===== src/rtl/yiq_composite_encoder.sv =====
// Offset-binary YIQ to 8-bit NTSC composite at 4x fsc: luma plus quadrature chroma,
// with sync, blanking, colour burst and per-line subcarrier inversion. Two-stage pipeline.
module yiq_composite_encoder #(
    parameter logic [7:0] SYNC_LVL    = 8'd0,
    parameter logic [7:0] BLANK_LVL   = 8'd64,
    parameter logic [7:0] BURST_AMP   = 8'd20,
    parameter logic [7:0] BURST_START = 8'd8,
    parameter logic [7:0] BURST_LEN   = 8'd36
) (
    input  logic       clk,
    input  logic       rst,
    input  logic [7:0] y,
    input  logic [7:0] i,
    input  logic [7:0] q,
    input  logic       de,
    input  logic       hsync,
    input  logic       vsync,
    output logic [7:0] composite,
    output logic       out_de,
    output logic       out_hsync
);

    typedef enum logic [1:0] {
        CLS_BLANK  = 2'd0,
        CLS_ACTIVE = 2'd1,
        CLS_BURST  = 2'd2,
        CLS_SYNC   = 2'd3
    } cls_t;

    logic [7:0] pc;
    logic [1:0] ph;
    logic       alt;
    logic       hs_prev;
    logic       vs_prev;

    logic       hs_fall;
    logic       hs_rise;
    logic       vs_rise;
    logic [7:0] pc_cur;
    logic [1:0] ph_cur;
    logic       alt_cur;
    logic [1:0] e_ph;

    assign hs_fall = hs_prev & ~hsync;
    assign hs_rise = ~hs_prev & hsync;
    assign vs_rise = ~vs_prev & vsync;

    // Line counters as seen by the sample currently on the inputs; the registers
    // hold these same values one cycle later.
    always_comb begin
        pc_cur = pc;
        if (hsync)
            pc_cur = 8'hFF;
        else if (hs_fall)
            pc_cur = 8'd0;
        else if (pc != 8'hFF)
            pc_cur = pc + 8'd1;
        ph_cur  = hs_fall ? 2'd0 : ph + 2'd1;
        alt_cur = vs_rise ? 1'b0 : (hs_rise ? ~alt : alt);
    end

    assign e_ph = ph_cur + {alt_cur, 1'b0};

    always_ff @(posedge clk or posedge rst) begin
        if (rst) begin
            pc      <= 8'hFF;
            ph      <= 2'd0;
            alt     <= 1'b0;
            hs_prev <= 1'b0;
            vs_prev <= 1'b0;
        end else begin
            pc      <= pc_cur;
            ph      <= ph_cur;
            alt     <= alt_cur;
            hs_prev <= hsync;
            vs_prev <= vsync;
        end
    end

    logic        [9:0] y3;
    logic        [9:0] luma;
    logic signed [8:0] i_off;
    logic signed [8:0] q_off;
    logic signed [8:0] i_half;
    logic signed [8:0] q_half;
    logic signed [8:0] chroma_sel;
    logic        [7:0] burst_val;
    logic        [8:0] burst_end;
    logic              in_burst;
    cls_t              cls_next;

    assign y3     = {2'b00, y} + {1'b0, y, 1'b0};
    assign luma   = {2'b00, BLANK_LVL} + (y3 >> 2);
    assign i_off  = $signed({1'b0, i}) - 9'sd128;
    assign q_off  = $signed({1'b0, q}) - 9'sd128;
    assign i_half = i_off >>> 1;
    assign q_half = q_off >>> 1;

    assign burst_end = {1'b0, BURST_START} + {1'b0, BURST_LEN};
    assign in_burst  = ({1'b0, pc_cur} >= {1'b0, BURST_START}) && ({1'b0, pc_cur} < burst_end);

    always_comb begin
        chroma_sel = i_half;
        burst_val  = BLANK_LVL;
        case (e_ph)
            2'd0: begin
                chroma_sel = i_half;
                burst_val  = BLANK_LVL + BURST_AMP;
            end
            2'd1: chroma_sel = q_half;
            2'd2: begin
                chroma_sel = -i_half;
                burst_val  = BLANK_LVL - BURST_AMP;
            end
            default: chroma_sel = -q_half;
        endcase
    end

    // Burst outranks de: a pixel arriving inside the burst window is dropped.
    always_comb begin
        cls_next = CLS_BLANK;
        if (hsync || vsync)
            cls_next = CLS_SYNC;
        else if (in_burst)
            cls_next = CLS_BURST;
        else if (de)
            cls_next = CLS_ACTIVE;
    end

    logic        [9:0] luma_r;
    logic signed [8:0] chroma_r;
    logic        [7:0] burst_r;
    cls_t              cls_r;
    logic              de_r;
    logic              hs_r;

    always_ff @(posedge clk or posedge rst) begin
        if (rst) begin
            luma_r   <= 10'd0;
            chroma_r <= 9'sd0;
            burst_r  <= 8'd0;
            cls_r    <= CLS_BLANK;
            de_r     <= 1'b0;
            hs_r     <= 1'b0;
        end else begin
            luma_r   <= luma;
            chroma_r <= chroma_sel;
            burst_r  <= burst_val;
            cls_r    <= cls_next;
            de_r     <= de;
            hs_r     <= hsync;
        end
    end

    logic signed [9:0] sum;
    logic        [7:0] active_val;
    logic        [7:0] comp_next;

    assign sum = $signed(luma_r) + $signed({chroma_r[8], chroma_r});

    always_comb begin
        active_val = sum[7:0];
        if (sum < 10'sd0)
            active_val = 8'd0;
        else if (sum > 10'sd255)
            active_val = 8'd255;
    end

    always_comb begin
        comp_next = BLANK_LVL;
        case (cls_r)
            CLS_SYNC:   comp_next = SYNC_LVL;
            CLS_BURST:  comp_next = burst_r;
            CLS_ACTIVE: comp_next = active_val;
            default:    comp_next = BLANK_LVL;
        endcase
    end

    always_ff @(posedge clk or posedge rst) begin
        if (rst) begin
            composite <= BLANK_LVL;
            out_de    <= 1'b0;
            out_hsync <= 1'b0;
        end else begin
            composite <= comp_next;
            out_de    <= de_r;
            out_hsync <= hs_r;
        end
    end

endmodule


===== config.mk =====
export PLATFORM = asap7
export DESIGN_NAME = yiq_composite_encoder
export DESIGN_NICKNAME = d
export VERILOG_FILES = /design/src/rtl/yiq_composite_encoder.sv
export SDC_FILE = /design/constraint.sdc
export NUM_CORES = 1
export LEC_CHECK = 0
export ABC_CLOCK_PERIOD_IN_PS = 480
export BUFFER_PORTS_ARGS = -buffer_cell BUFx2_ASAP7_75t_R
export CAP_MARGIN = 10
export CORE_ASPECT_RATIO = 2
export CORE_MARGIN = 3
export CORE_UTILIZATION = 23
export CORNER = TC
export DETAILED_ROUTE_END_ITERATION = 7
export SLEW_MARGIN = 20
export SYNTH_ARGS = -nofsm -noshare
export SYNTH_HDL_FRONTEND = slang
export SYNTH_SLANG_ARGS = --single-unit

===== constraint.sdc =====
# times in ps, capacitances in fF
create_clock -name clk -period 480 [get_ports clk]
set_clock_uncertainty 20 [all_clocks]
set_input_delay 24 -clock clk [delete_from_list [all_inputs] [get_ports clk]]
set_output_delay 24 -clock clk [all_outputs]
set_load 5 [all_outputs]

==> results.cfg, run 1 <==
[synth]
synth_top_area_cell = DFFASRHQNx1
synth.cell_area_um2 = 41.6
syn_area_per_cell_um2 = 0.140
syn_inst = 297
ys_top_cells_by_area = DFFASRHQNx1, XNOR2x2, AO21x1
synth_compound_area_frac = 0.190
synth_comb_area_leader = compound AO/OA/AOI/OAI gates
synth_top_area_share = 0.419
synth.yosys.seq_area_share = 0.419
ys_ff_latch = 46
synth-async-reset-ratio = 1.00
synthSimpleGateAreaFrac = 0.189
synth-adder-area-share = 0.0207
yosys.area_share.xor_xnor = 0.112
synth_ff_type = DFFASRHQNx1
ys_warn_count = 1
synth_cell_types = 32

[floorplan]
fp.dieArea_um2 = 388
start_util = 0.237
die_h_um = 25.0
core_area_um2 = 176
die_w_um = 15.5
rows = 69
io_pins = 39

[global_route]
grt_use_m4 = 0.0121
grt_pass1_vias = 2813
grt_overflow = 0
grt_use_m2 = 0.0447
m3_usage = 0.0574
grt_start_max_net_pins = 47
grt_usage = 0.0266
grt_pass1_wl_mm = 1.33
grt_busiest_layer = M3

[clocking]
cts.sinks = 46
htreeDepth = 2
clk_latency_ps = 59
cts_tree = done
cts-root-buf = BUFx4
clk_pin_slew_ps = 28
numCtsBuffers = 5
cts_resized = 0
clock_path_buffers = 2

[outcome]
status = finished clean

[sta]
setup-tns-final_ps = 0
setup_viol = 0
worst_pin_slew_ps = 219
drv_slew = 0
fin_crit_sh = 0.824
min_period_ps = 396
max_freq_mhz = 2530
hold_viol_final = 0
max-slew-margin-rel = 0.315
rsz0062_at_grt = false

[final_layout]
layout-drive-gt1-share = 0.393
final_util = 0.304
final_common_cell = BUFx2
fin_nets = 451
antenna_cells = 0
area_delta_synth_final_pct = 28.7
layout_common_cells = BUFx2, DFFASRHQNx1, TIEHIx1
n_fill_cell = 862

[worst_setup_path]
path_delay_family = simple AND/OR/NAND/NOR gates
critPathSlowestCell = DFFASRHQNx1
worst-path-stages = 8
cp.arrival_ps = 431
ff2ff_path_depth = 8
crit_buf_inv = 1
end_kind = flip-flop
crit_chain = OR2x2 -> AND2x4 -> XOR2x2 -> AND2x2 -> AO32x1 -> OR3x2 -> AO221x1 -> BUFx2
worst_ep_required_time_ps = 515
crit_path_max_fanout = 15
critPathLaunchType = flip-flop
critPathMaxStageDelay_ps = 89
critical_path_class = flip-flop to flip-flop

[place]
io_buffers = 36
routabilityCongestion = 0.555
hpwl_um = 688

[worst_hold_path]
hold_class = input pin to async pin

[pwr]
vdd_drop_max_mv = 2.07
power.density_nw_per_um2 = 8560
leakage_uw = 0.0330

[drt]
first_pass_iters = 2
drt-wirelength-per-cell_um = 1.48
avgViaCountPerCell = 5.06
drc_errors = 0
vias = 2833
drtIter0Drc = 79
wirelength_um = 831
ant_nets = 0

[job]
maxCapViolCount = 0
-- stage by stage --
step	hold WS [ps]	cell area [um^2]	cells	power (uW)	setup WS, ps
after global routing	3.12	53.6	560	478	74.2
after global placement	11.1	49.5	508	381	113
after CTS	2.05	53.6	560	463	85.4
after detailed placement	11.3	49.5	508	385	108
final	1.41	53.6	560	458	84.3
after floorplan	-6.38	43.6	342	356	122
-- synth_stat cells (2+ instances only) --
library cell / count
XNOR2x2: 18
OR2x2: 8
OA211x2: 3
OR4x1: 3
XOR2x2: 11
AND4x1: 2
AO22x1: 2
AND2x2: 10
BUFx2: 5
AOI21x1: 8
AND3x1: 12
NAND2x1: 21
BUFx6f: 3
AO221x1: 5
OAI21x1: 9
AO32x1: 3
MAJx2: 5
DFFASRHQNx1: 46
OA21x2: 16
NOR2x1: 13
AO21x1: 26
OR3x1: 14
INVx1: 45
-- power by group --
group / switching (uW) / internal (uW) / total, uW / leakage, uW
logic: 109 / 128 / 236 / 0.0237
registers: 24.7 / 129 / 153 / 0.00814
clock network: 38.5 / 30.0 / 68.5 / 0.00113
-- per-layer routing --
layer  wire length, um  up-vias
M3                 437      101
M5                  48        0
M6                   0        0
M2                 266     1539
M1                   -     1176
M4                  78       17
M7                   0        -
-- worst reg2reg max path, stage delays in order, from the launching register on --
cell and delay [ps]:
DFFASRHQNx1 89, OR2x2 48, AND2x4 29, XOR2x2 50, AND2x2 40, AO32x1 32
OR3x2 34, AO221x1 31, BUFx2 19
-- repair_timing --
action,CTS,global route
hold buffers,44,0
setup buffers,0,0
endpoints found under the hold margin,63,0
-- flip-flops by register name (all words and copies together), names as in the netlist --
signal,flops
out_de,1
burst_r,4
chroma_r,8
luma_r,8
ph,2
composite,8
cls_r,2
out_hsync,1
alt,1
hs_r,1
de_r,1
pc,8
vs_prev,1
-- final timing paths --
| path | to | slack [ps] | from |
|---|---|---|---|
| setup / recovery | chroma_r[6]$_DFF_PP0_ | 84 | hs_r$_DFF_PP0_ |
| hold / removal | out_de$_DFF_PP0_ | 1 | rst |
| setup reg to reg | chroma_r[6]$_DFF_PP0_ | 84 | hs_r$_DFF_PP0_ |
| hold reg to reg | out_de$_DFF_PP0_ | 26 | de_r$_DFF_PP0_ |
| max in group asynchronous | pc[2]$_DFF_PP1_ | 337 | rst |
| min in group clk | luma_r[6]$_DFF_PP0_ | 4 | y[7] |
-- cell type report --
type                            count  area, um^2  area share
Inverter                           46        2.06      0.0384
Clock inverter                      2       0.190     0.00354
Tie cell                           46        2.01      0.0376
Clock buffer                        6       0.714      0.0133
Sequential cell                    46        17.4       0.325
Tap cell                          138        4.02      0.0751
Multi-Input combinational cell    196        21.3       0.398
Timing Repair Buffer               80        5.83       0.109
-- kinds of logic after synthesis --
group / count (synthesis)
other cells: 1
buf+inv: 54
flops: 46
simple gates: 87
xor+xnor: 29
compound gates: 74
fa+ha+maj: 6
Power figures use the tool's default switching activity.
==> run 2, diff against run 1 <==
Settings changed: ABC_CLOCK_PERIOD_IN_PS 480 to 345.
Clock period 480 ps to 345 ps, I/O delays scaled along.
==> run 2 against run 1 <==
Effect of this change: highest routed layer unchanged; critical endpoint is now chroma_r[5]$_DFF_PP0_; count of clock-buffer cells in the layout fell by 1; sequential power rose by 37%; register-to-register slack got worse by 75 ps.
==> results.cfg, run 2 (synthesis results as in run 1) <==
[pwr]
vdd_drop_max_mv = 2.60
p_sw_frac = 0.380
leakage_uw = 0.0363
p_clk_frac = 0.139
power.density_nw_per_um2 = 11700
p_total_uw = 661
internal_power_uw = 409
share_seq_of_total_power = 0.316
combPwrFrac = 0.545
p_sw_uw = 251

[final_layout]
fin_nets = 486
n_fill_cell = 865
layout-drive-gt1-share = 0.442
layout_common_cells = BUFx2, DFFASRHQNx1, TIEHIx1
antenna_cells = 0
seqCellArea_um2 = 17.4
area_delta_synth_final_pct = 36.0
multiInputGateArea_um2 = 21.4
final_common_cell = BUFx2
final_util = 0.322

[drt]
m4_wirelength_um = 69
wl_m2_um = 275
vias = 2985
wl_m3_um = 449
ant_nets = 0
drtIter0Drc = 47
drc_errors = 0
drt-wirelength-per-cell_um = 1.41
wirelength_um = 841
avgViaCountPerCell = 5.02
first_pass_iters = 4

[worst_setup_path]
critPathLaunchType = flip-flop
rrSetupSlack_ps = 9
cp.arrival_ps = 359
critical_path_class = flip-flop to flip-flop
worst_ep_required_time_ps = 368
end_kind = flip-flop
crit_path_max_fanout = 10

[clocking]
cts-root-buf = BUFx4
clk_pin_slew_ps = 30
clock_path_buffers = 2
numCtsBuffers = 5
htreeDepth = 2
cts_tree = done
cts.sinks = 46
clk_latency_ps = 59

[sta]
worst_pin_slew_ps = 72.5
drv_slew = 0
max_freq_mhz = 2980
min_period_ps = 336
fin_crit_sh = 0.974
hold_viol_final = 0
setup_viol = 0
max-slew-margin-rel = 0.774

[global_route]
grt_pass1_wl_mm = 1.35
grt_start_max_net_pins = 25
grt_pass1_vias = 3012
grt_usage = 0.0265
grt_overflow = 0

[floorplan]
io_pins = 39
die_h_um = 25.0
fp.dieArea_um2 = 388
start_util = 0.237
die_w_um = 15.5
core_area_um2 = 176
rows = 69

[place]
hpwl_um = 697
io_buffers = 36
routabilityCongestion = 0.559

[worst_hold_path]
hold_class = input pin to async pin

[job]
maxCapViolCount = 0

[outcome]
status = finished clean
run 2: worst paths after layout:
check / start / endpoint / depth (start not counted)
setup reg to reg: hs_r$_DFF_PP0_ / chroma_r[5]$_DFF_PP0_ / 8
max in group asynchronous: rst / chroma_r[8]$_DFF_PP0_ / 6
setup / recovery: hs_r$_DFF_PP0_ / chroma_r[5]$_DFF_PP0_ / 8
hold reg to reg: de_r$_DFF_PP0_ / out_de$_DFF_PP0_ / 1
hold / removal: rst / composite[6]$_DFF_PP1_ / 5
min in group clk: q[4] / chroma_r[3]$_DFF_PP0_ / 5
run 2: layout make-up:
class	count	area share
well taps	138	0.0710
inverters	46	0.0363
tie cells	46	0.0355
flip-flops and latches	46	0.308
multi-input cells	197	0.379
clock inverters	3	0.00978
clock buffers	5	0.00901
repair buffers	114	0.152
run 2: power groups by stage:
stage          clock network, uW  registers, uW  logic (uW)
2_1_floorplan                  0            209         290
3_3_place_gp                   0            215         331
3_5_place_dp                   0            215         334
4_1_cts                     94.1            211         352
5_1_grt                     98.4            212         378
6_report                    91.8            209         360
run 2: through the flow:
| stage | setup slack [ps] | hold WS [ps] | area (um^2) | setup TNS, ps | cells |
|---|---|---|---|---|---|
| after detailed placement | 4.39 | 4.74 | 50.7 | 0 | 522 |
| after CTS | 1.41 | 0.0853 | 56.0 | 0 | 588 |
| after floorplan | 1.73 | -13.1 | 43.7 | 0 | 342 |
| after global placement | 10.2 | 4.50 | 50.7 | 0 | 522 |
| after global routing | -0.327 | 0.471 | 56.6 | -0.327 | 595 |
| final | 9.02 | 0.918 | 56.6 | 0 | 595 |
run 2: what timing repair did:
action                                  in CTS  in global routing
setup buffers                                0                  6
endpoints found under the hold margin       50                  0
endpoints found under the setup margin       0                  4
hold buffers                                58                  0
resized for setup                            0                  1
run 2: metal layers:
metal / part of all wire / GRT usage
M2: 0.33 / 0.0442
M3: 0.53 / 0.0583
M4: 0.082 / 0.0106
M5: 0.055 / 0.0155
M6: 0 / 0
M7: 0 / 0
run 2: critical path, stage by stage (launching register included):
cell and delay, ps:
DFFASRHQNx1 77, OR2x2 33, AND2x4 21, XOR2x2 51
OA21x2 30, XNOR2x2 34, BUFx2 19, NAND2x1 9
OA21x2 23
==> run 3, diff against run 2 <==
Settings changed: CORE_MARGIN 3 to 1.2, TNS_END_PERCENT from default to 5.
==> run 3 against run 2 <==
Effect of this change: the flow now finishes with violations (hold timing); combinational power hardly changed; wire length is 12% lower; highest routed layer unchanged; fmax is 0.29% lower; cell count is 1.2% lower; die area is 34% lower; sequential cell count stayed put.
==> results.cfg, run 3 (synthesis results as in run 1) <==
[outcome]
status = complete, but fails checks
violations = hold timing

[drt]
wl_m3_um = 443
wirelength_um = 740
first_pass_iters = 3
m4_wirelength_um = 39
ant_nets = 0
wl_m2_um = 229
drtIter0Drc = 46
drc_errors = 0
drt-wirelength-per-cell_um = 1.26
vias = 2975
avgViaCountPerCell = 5.06

[final_layout]
layout-drive-gt1-share = 0.433
final_util = 0.317
design_area_um2 = 55.8
n_fill_cell = 872
layout_common_cells = BUFx2, DFFASRHQNx1, TIEHIx1
fin_nets = 479
final_common_cell = BUFx2
antenna_cells = 0
area_delta_synth_final_pct = 34.0

[place]
hpwl_um = 603
routabilityCongestion = 0.546
dpl_cell_area_um2 = 50.8
io_buffers = 36

[worst_setup_path]
cp.arrival_ps = 358
ff2ff_path_depth = 7
end_kind = flip-flop
worst_ep_required_time_ps = 366
crit_path_max_fanout = 9
critical_path_class = flip-flop to flip-flop
critPathLaunchType = flip-flop

[pwr]
power.density_nw_per_um2 = 11600
leakage_uw = 0.0356
vdd_drop_max_mv = 2.76

[sta]
min_period_ps = 337
max_freq_mhz = 2970
rsz0062_at_grt = false
drv_slew = 0
worst_pin_slew_ps = 204
fin_crit_sh = 0.977
hold_ws_ps = -1.57
setup-tns-final_ps = 0
setup_viol = 0
max-slew-margin-rel = 0.361
hold_viol_final = 8

[clocking]
clk_latency_ps = 58
cts_tree = done
numCtsBuffers = 5
clock_path_buffers = 2
clk_pin_slew_ps = 26
cts.sinks = 46
htreeDepth = 2
cts-root-buf = BUFx4

[floorplan]
rows = 69
io_pins = 39
die_w_um = 11.9
core_area_um2 = 176
fp.dieArea_um2 = 255
die_h_um = 21.4
start_util = 0.237

[job]
maxCapViolCount = 0

[global_route]
grt_pass1_vias = 3029
grt_start_max_net_pins = 47
grt_usage = 0.0374
grt_pass1_wl_mm = 1.27
grt_overflow = 0

[worst_hold_path]
hold_class = input pin to async pin
## run 3: metrics by stage
stage	cells	total power, uW	hold slack, ps	setup WS [ps]
after detailed placement	523	551	4.29	5.79
after global placement	523	546	4.51	10.5
final	588	649	-1.57	8.05
after global routing	588	676	0.0731	0.239
after CTS	582	645	0.519	1.98
after floorplan	342	499	-13.1	1.73
## run 3: worst paths after layout
kind                                startpoint                     end  slack [ps]
setup / recovery           luma_r[1]$_DFF_PP0_  composite[2]$_DFF_PP0_           8
hold / removal                             rst  composite[4]$_DFF_PP0_          -2
setup reg to reg           luma_r[1]$_DFF_PP0_  composite[2]$_DFF_PP0_           8
hold reg to reg                 de_r$_DFF_PP0_        out_de$_DFF_PP0_          26
max in group asynchronous                  rst         pc[4]$_DFF_PP1_         217
min in group clk                          q[2]   chroma_r[1]$_DFF_PP0_           2
## run 3: final cells by class
| class | instances | area, um^2 | area share |
|---|---|---|---|
| inverter | 46 | 2.06 | 0.0369 |
| multi-input combinational | 196 | 21.3 | 0.382 |
| clock buffer | 5 | 0.510 | 0.00915 |
| sequential | 46 | 17.4 | 0.313 |
| timing repair buffer | 108 | 8.16 | 0.146 |
| tie | 46 | 2.01 | 0.0361 |
| tap | 138 | 4.02 | 0.0721 |
| clock inverter | 3 | 0.248 | 0.00444 |
## run 3: power breakdown
| part | internal [uW] | total (uW) | leakage, uW | switching (uW) |
|---|---|---|---|---|
| combinational | 197 | 357 | 0.0266 | 160 |
| clock | 30.4 | 83.3 | 0.000878 | 52.9 |
| sequential | 179 | 209 | 0.00814 | 30.3 |
| total | 406 | 649 | 0.0356 | 243 |
## run 3: routing by layer
metal | up-vias | GRT usage | share of wire
M4 | 16 | 0.00976 | 0.053
M6 | 0 | 0 | 0
M5 | 0 | 0.0154 | 0.036
M7 | - | 0 | 0
M3 | 100 | 0.0913 | 0.60
M1 | 1232 | - | -
M2 | 1627 | 0.0615 | 0.31
## run 3: repair_timing
item	in CTS	in global routing
endpoints found under the setup margin	0	3
hold buffers	51	1
resized for setup	0	1
setup buffers	0	5
hold endpoints to repair	65	1
## run 3: worst max-delay path, stage by stage, from the launching register on
cell and delay (ps):
DFFASRHQNx1 73, OA211x2 47, OR3x1 33, OA21x2 31, OAI21x1 22, OA211x2 47
AND2x2 26, AO221x1 20
